===== src/rtl/nibble_add_sched.sv =====
// Round-robin scheduler sharing one external 4-bit nibble adder among NREQ requesters.
// Optional WAIT timeout abort enabled by defining NIBBLE_SCHED_TIMEOUT_EN.
module nibble_add_sched #(
  parameter int NREQ    = 4,
  parameter int IDW     = 2,
  parameter int TIMEOUT = 15
) (
  input  logic              clk,
  input  logic              rst,
  input  logic [NREQ-1:0]   req_valid,
  input  logic [4*NREQ-1:0] req_a,
  input  logic [4*NREQ-1:0] req_b,
  output logic [NREQ-1:0]   req_ready,
  output logic [3:0]        add_a,
  output logic [3:0]        add_b,
  output logic              add_go,
  input  logic [4:0]        add_sum,
  input  logic              add_done,
  output logic              rsp_valid,
  input  logic              rsp_ready,
  output logic [IDW-1:0]    rsp_id,
  output logic [4:0]        rsp_sum,
  output logic              rsp_err,
  output logic              busy
);

  typedef enum logic [1:0] {IDLE, ISSUE, WAIT, RESP} state_t;

  state_t         state, state_nxt;
  logic [IDW-1:0] rr_ptr;
  logic           grant_found;
  logic [IDW-1:0] grant_id;
  logic [IDW-1:0] cand;
  logic [3:0]     sel_a, sel_b;
  logic           accept;
  logic           timeout_hit;

  if (TIMEOUT < 1 || TIMEOUT > 15 || (1 << IDW) < NREQ || NREQ < 2) begin : g_bad_param
    $error("nibble_add_sched: illegal parameter combination");
  end

`ifdef NIBBLE_SCHED_TIMEOUT_EN
  logic [3:0] wait_cnt;
  logic       rsp_err_q;
  // Counter reads TIMEOUT-1 during the TIMEOUT-th WAIT cycle, so it reaches TIMEOUT on that edge.
  assign timeout_hit = (wait_cnt == 4'(TIMEOUT - 1));
  assign rsp_err     = rsp_err_q;
`else
  assign timeout_hit = 1'b0;
  assign rsp_err     = 1'b0;
`endif

  // First valid requester scanning upward from rr_ptr with wrap.
  always_comb begin
    grant_found = 1'b0;
    grant_id    = '0;
    cand        = '0;
    for (int unsigned k = 0; k < NREQ; k++) begin
      cand = IDW'((32'(rr_ptr) + k) % NREQ);
      if (!grant_found && req_valid[cand]) begin
        grant_found = 1'b1;
        grant_id    = cand;
      end
    end
  end

  always_comb begin
    sel_a = '0;
    sel_b = '0;
    for (int unsigned k = 0; k < NREQ; k++) begin
      if (grant_id == IDW'(k)) begin
        sel_a = req_a[4*k +: 4];
        sel_b = req_b[4*k +: 4];
      end
    end
  end

  assign accept = (state == IDLE) && grant_found && !rst;

  always_comb begin
    req_ready = '0;
    if (accept) req_ready[grant_id] = 1'b1;
  end

  always_comb begin
    state_nxt = state;
    case (state)
      IDLE:    if (grant_found) state_nxt = ISSUE;
      ISSUE:   state_nxt = WAIT;
      WAIT:    if (add_done || timeout_hit) state_nxt = RESP;
      RESP:    if (rsp_ready) state_nxt = IDLE;
      default: state_nxt = IDLE;
    endcase
  end

  always_ff @(posedge clk) begin
    if (rst) begin
      state   <= IDLE;
      rr_ptr  <= '0;
      add_a   <= '0;
      add_b   <= '0;
      rsp_id  <= '0;
      rsp_sum <= '0;
    end else begin
      state <= state_nxt;
      if (accept) begin
        add_a  <= sel_a;
        add_b  <= sel_b;
        rsp_id <= grant_id;
        rr_ptr <= (grant_id == IDW'(NREQ - 1)) ? '0 : grant_id + IDW'(1);
      end
      if (state == WAIT) begin
        if (add_done) rsp_sum <= add_sum;
        else if (timeout_hit) rsp_sum <= '0;
      end
    end
  end

`ifdef NIBBLE_SCHED_TIMEOUT_EN
  always_ff @(posedge clk) begin
    if (rst) begin
      wait_cnt  <= '0;
      rsp_err_q <= 1'b0;
    end else begin
      wait_cnt <= (state == WAIT) ? wait_cnt + 4'd1 : '0;
      if (state == WAIT) begin
        if (add_done) rsp_err_q <= 1'b0;
        else if (timeout_hit) rsp_err_q <= 1'b1;
      end
    end
  end
`endif

  assign add_go    = (state == ISSUE);
  assign rsp_valid = (state == RESP);
  assign busy      = (state != IDLE);

endmodule

===== config.mk =====
export PLATFORM = asap7
export DESIGN_NAME = nibble_add_sched
export DESIGN_NICKNAME = d
export VERILOG_FILES = /design/src/rtl/nibble_add_sched.sv
export SDC_FILE = /design/constraint.sdc
export NUM_CORES = 1
export LEC_CHECK = 0
export BUFFER_PORTS_ARGS = -buffer_cell BUFx4_ASAP7_75t_R
export CORE_UTILIZATION = 52
export CORNER = TC
export CTS_BUF_LIST = BUFx8_ASAP7_75t_R
export CTS_CLUSTER_DIAMETER = 20
export DETAILED_ROUTE_END_ITERATION = 6
export PLACE_DENSITY_LB_ADDON = 0.12
export SYNTH_ARGS = -nofsm -noshare
export SYNTH_HDL_FRONTEND = slang
export SYNTH_SLANG_ARGS = --single-unit

===== constraint.sdc =====
# times in ps, capacitances in fF
create_clock -name clk -period 725 [get_ports clk]
set_input_delay 72.5 -clock clk [delete_from_list [all_inputs] [get_ports clk]]
set_output_delay 72.5 -clock clk [all_outputs]
set_load 2 [all_outputs]

==> flow_metrics.env, run 1 <==
export IMPL_cpPeakStageDelay_ps=107
export IMPL_io_buffers=66
export IMPL_cp_buffers_inverters=1
export IMPL_initial_core_util=0.555
export IMPL_drt_iter0_drc=24
export IMPL_peakVddDrop_v=0.00327
export IMPL_rrSetupSlack_ps=380
export IMPL_clk_latency_ps=44
export IMPL_fmax_mhz=2200
export IMPL_r2r_start="rr_ptr[0]"
export IMPL_crit_chain="AOI221x1 -> OAI21x1 -> AND3x1 -> BUFx4"
export IMPL_ys_top_cells_by_count="AO21x1, OA211x2, INVx1"
export IMPL_drv_slew=0
export IMPL_setup_worst_path_end_class="output port"
export IMPL_tightestPinTransition_ps=162
export IMPL_worstPathArrival_ps=382
export IMPL_startpoint_type="register"
export IMPL_dr_total_vias=1591
export IMPL_relSlewSlack=0.493
export IMPL_firstDrtPassIters=4
export IMPL_cp_max_fo=19
export IMPL_h_tree_depth=1
export IMPL_die_area_um2=59.6
export IMPL_finalNonFillerCells=240
export IMPL_min_path_type="in -> reg"
export IMPL_numCtsBuffers=3
export IMPL_rsz0062_at_grt="no"
export IMPL_cellLeakagePower_nw=23.8
export IMPL_ant_nets=0
export IMPL_yosysMostFrequentCell="AO21x1"
export IMPL_layout_drive_gt1_share=0.560
export IMPL_hpwl_um=343
export IMPL_async_flop_share=0
export IMPL_core_um2=30.6
export IMPL_routedWlPerCell_um=1.72
export IMPL_synth_area_per_cell_um2=0.122
export IMPL_skew_ps=1.62
export IMPL_nNetsFinal=246
export IMPL_grt_pass1_wl_um=680
export IMPL_whs_ps=59.2
export IMPL_worst_r2r_endpoint="add_b[1]"
export IMPL_required_ps=653
export IMPL_fp_dieW_um=7.72
export IMPL_synth_warnings=1
export IMPL_cts_root_buf="BUFx8"
export IMPL_cp_slowest_cell="OAI21x1"
export IMPL_viasPerCell=6.63
export IMPL_period_share=0.627
export IMPL_cts_resized=0
export IMPL_n_antenna_cell=0
export IMPL_drc=0
export IMPL_cts_setup_buffers=0
export IMPL_cts_tree="built"
export IMPL_ctsHoldBuffers=0
export IMPL_area_growth_syn_to_layout_pct=44.9
export IMPL_synthFlopType="DFFHQNx1"
export IMPL_critPathKind="reg -> out"
export IMPL_critical_path_cell_count=4
export IMPL_crit_path_end="req_ready[2]"
export IMPL_ys_seq_area_frac=0.326
export IMPL_grt_max_degree=20
export IMPL_yosys_area_top_type="DFFHQNx1"
export IMPL_placed_cells=236
export IMPL_syn_cell_area_um2=17.0
export IMPL_post_route_util=0.805
export IMPL_synth_area_leaders="DFFHQNx1, OA211x2, AO21x1"
export IMPL_fin_setup_tns_ps=0
export IMPL_gp_congestion=0.531
export IMPL_finalHoldViolCount=0
export IMPL_grt_overflow=0
export IMPL_synth_seq_cells=19
export IMPL_setup_worst_path_start="rr_ptr[0]"
export IMPL_clock_path_buffers=2
export IMPL_row_count=20
export IMPL_fp_dieH_um=7.72
export IMPL_syn_nets=184
export IMPL_yosysUniqueCellTypes=22
export IMPL_clk_pin_slew_worst_paths_ps=15
export IMPL_wirelength_um=412
export IMPL_grt_pass1_vias=1636
export IMPL_setup_viol=0
export IMPL_synthDominantCellAreaShare=0.326
export IMPL_grt_total_usage=0.0866
export IMPL_max_cap_violations=0
export IMPL_fin_crit_ps=455
export IMPL_power_density_mw_per_mm2=4870
export IMPL_synthCells=139
export IMPL_r2r_cells=4
export IMPL_critPathTopFamily="compound AO/OA/AOI/OAI gates"
export IMPL_outcome="finished, final reports clean"
export IMPL_cts_sinks=19
export IMPL_io_pins=68
[cell families after synthesis]
group	after synthesis	share of synthesized area
simple gates	22	0.118
flops	19	0.326
other cells	1	0.00257
buf+inv	31	0.107
xor+xnor	1	0.00943
compound gates	65	0.437
[worst min-delay path by stage]
stage / startpoint / endpoint / slack (ps) / cells after the start
finish: rsp_ready / state[1] / 59 / 3
floorplan: rsp_id[0] / rsp_id[0] / 71 / 2
detailed placement: rsp_id[0] / rsp_id[0] / 65 / 2
CTS: rsp_ready / state[1] / 60 / 3
global route: rsp_ready / state[1] / 60 / 3
global placement: rsp_id[0] / rsp_id[0] / 65 / 2
[through the flow]
stage	cell area, µm²	power [W]	setup slack [ps]
global placement	24.1	0.0000957	301
CTS	24.6	0.000120	271
global route	24.6	0.000123	257
detailed placement	24.1	0.0000966	294
floorplan	17.0	0.0000804	412
finish	24.6	0.000120	270
[worst min-delay path, delay by kind of cell]
family        cells  cell delay [ps]
simple gates      2               24
buf+inv           1               20
[layout make-up]
| cell class | count | area [µm²] |
|---|---|---|
| Tap cell | 40 | 1.17 |
| Clock inverter | 1 | 0.0437 |
| Tie cell | 1 | 0.0437 |
| Sequential cell | 19 | 5.54 |
| Inverter | 22 | 0.991 |
| Clock buffer | 3 | 0.525 |
| Timing Repair Buffer | 66 | 6.74 |
| Fill cell | 160 | 5.98 |
| Multi-Input combinational cell | 88 | 9.59 |
[cells in the final DEF, fill, tap and decap left out, drive strengths merged]
cell type	n
AO22	3
OR2	1
NOR2	3
AND3	5
NAND2	6
XNOR2	1
OAI21	2
DFFHQN	19
AO21	25
OA211	24
AOI221	1
AND2	5
AO222	8
TIELO	1
NAND3	1
BUF	69
OR4	1
OA21	2
INV	23
[sequential cells by signal, indices dropped and copies added (netlist names)]
signal   flops
rsp_id       2
rsp_sum      5
add_b        4
add_a        4
state        2
rr_ptr       2
[report_power, final]
part | leakage, nW | total (W) | internal (W) | switching [W]
sequential | 4.26 | 0.0000430 | 0.0000397 | 0.00000335
combinational | 18.8 | 0.0000526 | 0.0000298 | 0.0000227
clock | 0.742 | 0.0000245 | 0.0000143 | 0.0000101
total | 23.8 | 0.000120 | 0.0000839 | 0.0000362
[routing by layer]
metal  GRT usage  wire, µm  vias to the layer above
M7             0         0                        -
M4        0.0434        59                       34
M3         0.168       192                      132
M1             -         -                      631
M2         0.169       125                      794
M6             0         0                        0
M5        0.0472        34                        0
Note: power is estimated with default switching activity, not from simulation.
==> run 2: changes to the inputs <==
--- a/config.mk
+++ b/config.mk
@@ -5,8 +5,9 @@
 export SDC_FILE = /design/constraint.sdc
 export NUM_CORES = 1
 export LEC_CHECK = 0
+export ABC_AREA = 1
 export BUFFER_PORTS_ARGS = -buffer_cell BUFx4_ASAP7_75t_R
-export CORE_UTILIZATION = 52
+export CORE_UTILIZATION = 49
 export CORNER = TC
 export CTS_BUF_LIST = BUFx8_ASAP7_75t_R
 export CTS_CLUSTER_DIAMETER = 20
==> constraint.sdc (replaced) <==
# times in ps, capacitances in fF
create_clock -name clk -period 400 [get_ports clk]
set_input_delay 40 -clock clk [delete_from_list [all_inputs] [get_ports clk]]
set_output_delay 40 -clock clk [all_outputs]
set_load 2 [all_outputs]
==> run 2 against run 1 <==
  * Design area increased by 54%
  * Largest power group unchanged
  * Combinational power increased to 9.6 times the previous value
  * Power increased to 5.3 times the previous value
  * Synthesized cell count increased by 68%
  * Hold slack got worse by 48 ps
  * Critical path type unchanged
  * Critical endpoint is now req_ready[0]
  * First-iteration DRC count decreased by 33%
  * Final cell count increased by 55%
  * Sequential share of layout area decreased by 7.9 points
==> flow_metrics.env, run 2 <==
export IMPL_cellLeakagePower_nw=34.3
export IMPL_numCtsBuffers=3
export IMPL_synthFlopType="DFFHQNx1"
export IMPL_setup_viol=0
export IMPL_tightestPinTransition_ps=103
export IMPL_ys_seq_area_frac=0.203
export IMPL_whs_ps=11.5
export IMPL_hpwl_um=463
export IMPL_relSlewSlack=0.678
export IMPL_fp_dieW_um=9.47
export IMPL_rrSetupSlack_ps=16
export IMPL_row_count=27
export IMPL_drc=0
export IMPL_use_m3=0.147
export IMPL_area_growth_syn_to_layout_pct=39.0
export IMPL_core_um2=53.9
export IMPL_synth_seq_cells=19
export IMPL_io_buffers=66
export IMPL_async_flop_share=0
export IMPL_required_ps=360
export IMPL_fillerInstances=299
export IMPL_synth_warnings=1
export IMPL_ys_top_cells_by_count="NAND2x1, INVx1, NAND3x1"
export IMPL_ant_nets=0
export IMPL_firstDrtPassIters=2
export IMPL_initial_core_util=0.506
export IMPL_cts_root_buf="BUFx8"
export IMPL_final_common_cell="BUFx4"
export IMPL_grt_overflow=0
export IMPL_largestRegisters="rsp_sum (5), add_a (4), add_b (4)"
export IMPL_clk_pin_slew_worst_paths_ps=16
export IMPL_io_pins=68
export IMPL_drt_iter0_drc=16
export IMPL_yosysUniqueCellTypes=26
export IMPL_yosysMostFrequentCell="NAND2x1"
export IMPL_dr_total_vias=2179
export IMPL_regMostFlops="rsp_sum"
export IMPL_fp_dieH_um=9.47
export IMPL_fin_crit_ps=396
export IMPL_period_share=0.990
export IMPL_grt_busiest_layer="M2"
export IMPL_startpoint_type="register"
export IMPL_synthDominantCellAreaShare=0.203
export IMPL_m4_usage=0.0176
export IMPL_wirelength_um=574
export IMPL_drv_slew=0
export IMPL_fmax_mhz=2530
export IMPL_outcome="finished, final reports clean"
export IMPL_rsz0062_at_grt="yes"
export IMPL_n_antenna_cell=0
export IMPL_min_path_type="in -> reg"
export IMPL_finalHoldViolCount=0
export IMPL_setup_worst_path_end_class="output port"
export IMPL_clk_latency_ps=45
export IMPL_viasPerCell=5.84
export IMPL_critPathKind="reg -> out"
export IMPL_layout_common_cells="BUFx4, NAND2x1, INVx1, NAND3x1, NOR2x1"
export IMPL_gp_congestion=0.526
export IMPL_grt_total_usage=0.0768
export IMPL_syn_cell_area_um2=27.3
export IMPL_max_cap_violations=0
export IMPL_syn_nets=278
export IMPL_post_route_util=0.704
export IMPL_peakVddDrop_v=0.00488
export IMPL_yosys_area_top_type="DFFHQNx1"
export IMPL_largest_register_ffs=5
export IMPL_worstPathArrival_ps=356
export IMPL_die_area_um2=89.6
export IMPL_power_density_mw_per_mm2=16900
export IMPL_grt_pass1_vias=2106
export IMPL_grt_use_m2=0.176
export IMPL_power_w=0.000640
export IMPL_synthCells=233
export IMPL_grt_pass1_wl_um=895
export IMPL_clock_path_buffers=2
export IMPL_nNetsFinal=365
export IMPL_cts_sinks=19
export IMPL_cts_tree="built"
export IMPL_layout_drive_gt1_share=0.379
export IMPL_skew_ps=1.73
export IMPL_routedWlPerCell_um=1.54
export IMPL_synth_area_per_cell_um2=0.117
export IMPL_synth_area_leaders="DFFHQNx1, NAND3x1, NAND2x1"
export IMPL_worst_slack_ps=4.04
export IMPL_cp_max_fo=7
export IMPL_grt_max_degree=15
export IMPL_pre_cts_slack_ps=-0.190
export IMPL_h_tree_depth=1
-- run 2: cell types whose count changed in the layout (fill, tap and decap cells not counted), sizes merged, moves of 3 or more --
cell	delta
AOI21	+8
AO21	-21
OA211	-18
INV	+13
AND3	-3
NAND3	+33
BUF	+28
AO222	-8
OAI21	+14
NAND2	+51
NOR2	+23
-- run 2: logic make-up (layout without fill, tap and decap cells) --
| kind of cell | count (synthesis) | count (layout) | share of synthesized area |
|---|---|---|---|
| AND/OR/NAND/NOR | 128 | 128 | 0.519 |
| buffers and inverters | 47 | 133 | 0.115 |
| AO/OA/AOI/OAI | 37 | 37 | 0.155 |
| flip-flops | 19 | 19 | 0.203 |
| other | 1 | 1 | 0.00160 |
| XOR/XNOR | 1 | 1 | 0.00587 |
-- run 2: metal layers --
layer  share of wire  wire length, µm
M2              0.38              219
M5             0.059               34
M6                 0                0
M3              0.47              269
M4             0.087               50
M7                 0                0
-- run 2: stage by stage --
stage          instance area (µm²)  cells  TNS (ps)
6_report                      38.0    373         0
5_1_grt                       38.0    373     -4.36
4_1_cts                       36.8    363     -2.07
3_5_place_dp                  35.0    349    -0.190
3_3_place_gp                  35.0    349         0
2_1_floorplan                 27.3    233         0
-- run 2: path summary, 6_finish.rpt --
path / from / end / cells past startpoint
hold reg to reg: rsp_id[0] / rsp_id[0] / 2
setup reg to reg: rr_ptr[0] / add_b[2] / 13
setup / recovery: rr_ptr[0] / req_ready[0] / 9
hold / removal: rst / rr_ptr[1] / 2
-- run 2: worst max-delay path: stages (launching register included) --
cell      delay, ps
DFFHQNx2         83
XOR2x2           59
BUFx6f           23
NOR2x1           11
OAI21x1          21
INVx1            14
OAI21x1          27
BUFx3            26
AND3x1           26
BUFx4f           20
-- run 2: what timing repair did --
item / 4_1_cts / 5_1_grt
resized for setup: 6 / 7
hold buffers: 0 / 0
pin swaps: 6 / 14
setup buffers: 10 / 10
setup endpoints to repair: 4 / 4
-- run 2: cell type report --
cell class	count	area (µm²)	share of cell area
sequential	19	5.55	0.146
timing repair buffer	94	9.78	0.258
clock buffer	3	0.525	0.0138
tap	54	1.57	0.0415
inverter	35	1.62	0.0426
multi-input combinational	166	18.8	0.495
clock inverter	1	0.0583	0.00154
tie	1	0.0437	0.00115
-- run 2: power by group --
group          internal (W)  total [W]  switching (W)
Clock             0.0000262  0.0000459      0.0000197
Combinational      0.000216   0.000505       0.000289
Sequential        0.0000803  0.0000893     0.00000897
Total              0.000322   0.000640       0.000317
==> run 3: changes to the inputs <==
--- a/config.mk
+++ b/config.mk
@@ -5,9 +5,8 @@
 export SDC_FILE = /design/constraint.sdc
 export NUM_CORES = 1
 export LEC_CHECK = 0
-export ABC_AREA = 1
 export BUFFER_PORTS_ARGS = -buffer_cell BUFx4_ASAP7_75t_R
-export CORE_UTILIZATION = 49
+export CORE_UTILIZATION = 43
 export CORNER = TC
 export CTS_BUF_LIST = BUFx8_ASAP7_75t_R
 export CTS_CLUSTER_DIAMETER = 20
==> run 3 against run 2 <==
  * Sequential share of layout area grew 7.6 points
  * Critical path depth shrank 4
  * Core utilization shrank 2.8 points
==> flow_metrics.env, run 3 (synthesis results as in run 1) <==
export IMPL_firstDrtPassIters=4
export IMPL_cts_resized=0
export IMPL_cp_max_fo=18
export IMPL_layout_drive_gt1_share=0.569
export IMPL_critical_path_cell_count=5
export IMPL_drc=0
export IMPL_layout_common_cells="BUFx4, AO21x1, OA211x2"
export IMPL_row_count=22
export IMPL_wirelength_um=427
export IMPL_min_path_type="in -> reg"
export IMPL_finalNonFillerCells=246
export IMPL_n_antenna_cell=0
export IMPL_numCtsBuffers=3
export IMPL_cp_buffers_inverters=1
export IMPL_die_area_um2=68.7
export IMPL_fmax_mhz=3110
export IMPL_post_route_util=0.676
export IMPL_ant_nets=0
export IMPL_fin_crit_ps=321
export IMPL_io_buffers=66
export IMPL_drv_slew=0
export IMPL_rrSetupSlack_ps=120
export IMPL_initial_core_util=0.461
export IMPL_period_share=0.803
export IMPL_fin_setup_tns_ps=0
export IMPL_setup_viol=0
export IMPL_drt_iter0_drc=46
export IMPL_whs_ps=26.3
export IMPL_routedWlPerCell_um=1.74
export IMPL_r2r_start="rr_ptr[0]"
export IMPL_worst_r2r_endpoint="add_a[1]"
export IMPL_required_ps=360
export IMPL_worstPathArrival_ps=281
export IMPL_grt_total_usage=0.0764
export IMPL_regMostFlops="rsp_sum"
export IMPL_largest_register_ffs=5
export IMPL_ctsHoldBuffers=0
export IMPL_cellLeakagePower_nw=24.1
export IMPL_cts_sinks=19
export IMPL_finalHoldViolCount=0
export IMPL_dr_total_vias=1577
export IMPL_crit_chain="NAND2x1 -> OA211x2 -> OA21x2 -> AND3x1 -> BUFx4"
export IMPL_relSlewSlack=0.702
export IMPL_cts_tree="built"
export IMPL_io_pins=68
export IMPL_critPathTopFamily="compound AO/OA/AOI/OAI gates"
export IMPL_final_common_cell="BUFx4"
export IMPL_critPathKind="reg -> out"
export IMPL_placed_cells=242
export IMPL_clock_path_buffers=2
export IMPL_setup_worst_path_start="rr_ptr[0]"
export IMPL_nNetsFinal=248
export IMPL_power_density_mw_per_mm2=8780
export IMPL_tightestPinTransition_ps=95.5
export IMPL_grt_max_degree=19
export IMPL_largestRegisters="rsp_sum (5), add_a (4), add_b (4)"
export IMPL_max_cap_violations=0
export IMPL_fp_dieW_um=8.29
export IMPL_clk_pin_slew_worst_paths_ps=15
export IMPL_skew_ps=1.82
export IMPL_cts_root_buf="BUFx8"
export IMPL_setup_worst_path_end_class="output port"
export IMPL_viasPerCell=6.41
export IMPL_startpoint_type="register"
export IMPL_area_growth_syn_to_layout_pct=46.7
export IMPL_crit_path_end="req_ready[3]"
export IMPL_clk_latency_ps=44
export IMPL_rsz0062_at_grt="no"
export IMPL_outcome="finished, final reports clean"
export IMPL_holdPathStages=3
export IMPL_cp_slowest_cell="DFFHQNx1"
export IMPL_fp_dieH_um=8.29
export IMPL_fillerInstances=226
export IMPL_grt_pass1_wl_um=660
export IMPL_peakVddDrop_v=0.00304
export IMPL_h_tree_depth=1
export IMPL_grt_pass1_vias=1553
export IMPL_core_um2=36.9
export IMPL_grt_overflow=0
export IMPL_cpPeakStageDelay_ps=69
export IMPL_cts_setup_buffers=0
export IMPL_hpwl_um=355
export IMPL_gp_congestion=0.531
export IMPL_r2r_cells=6
run 3: changes by cell type in the layout (fill, tap and decap cells not counted), moves of 18 or more:
| cell | previous run | this run |
|---|---|---|
| AO21x1 | 4 | 25 |
| NAND2x1 | 53 | 6 |
| NAND3x1 | 33 | 1 |
| NOR2x1 | 23 | 3 |
| BUFx3 | 20 | 2 |
| OA211x2 | 6 | 24 |
run 3: how the worst min path moves through the flow:
stage                          from        end  slack (ps)
after floorplan           rsp_ready   state[1]          51
after global placement    rsp_id[0]  rsp_id[0]          65
after detailed placement  rsp_id[0]  rsp_id[0]          65
after CTS                 rsp_ready   state[1]          26
after global routing      rsp_ready   state[1]          27
final                     rsp_ready   state[1]          26
run 3: tightest hold or removal path, stage by stage:
cell and delay, ps:
BUFx4 20, NAND2x1 8, AND3x1 16
run 3: layer usage:
metal | routed length (µm) | part of all wire | vias up | global-route usage
M1 | - | - | 635 | -
M6 | 0 | 0 | 0 | 0
M3 | 183 | 0.43 | 112 | 0.135
M4 | 63 | 0.15 | 35 | 0.0299
M2 | 145 | 0.34 | 795 | 0.165
M7 | 0 | 0 | - | 0
M5 | 34 | 0.080 | 0 | 0.0479
run 3: metrics by stage:
step	total power (W)	cell area (µm²)	setup slack [ps]
2_1_floorplan	0.000146	17.0	120
3_3_place_gp	0.000175	24.4	128
3_5_place_dp	0.000176	24.4	125
4_1_cts	0.000220	24.9	79.5
5_1_grt	0.000225	24.9	71.3
6_report	0.000219	24.9	78.7
run 3: power breakdown:
part / total [W] / internal, W / switching [W]
registers: 0.0000780 / 0.0000719 / 0.00000606
logic: 0.0000966 / 0.0000553 / 0.0000413
clock network: 0.0000445 / 0.0000262 / 0.0000183
run 3: cell type report:
type	instances	area, µm²	area share
tie cells	1	0.0437	0.00175
multi-input cells	88	9.59	0.385
inverters	22	0.991	0.0397
flip-flops and latches	19	5.54	0.222
repair buffers	68	6.91	0.277
clock buffers	3	0.525	0.0210
well taps	44	1.28	0.0514
clock inverters	1	0.0583	0.00234
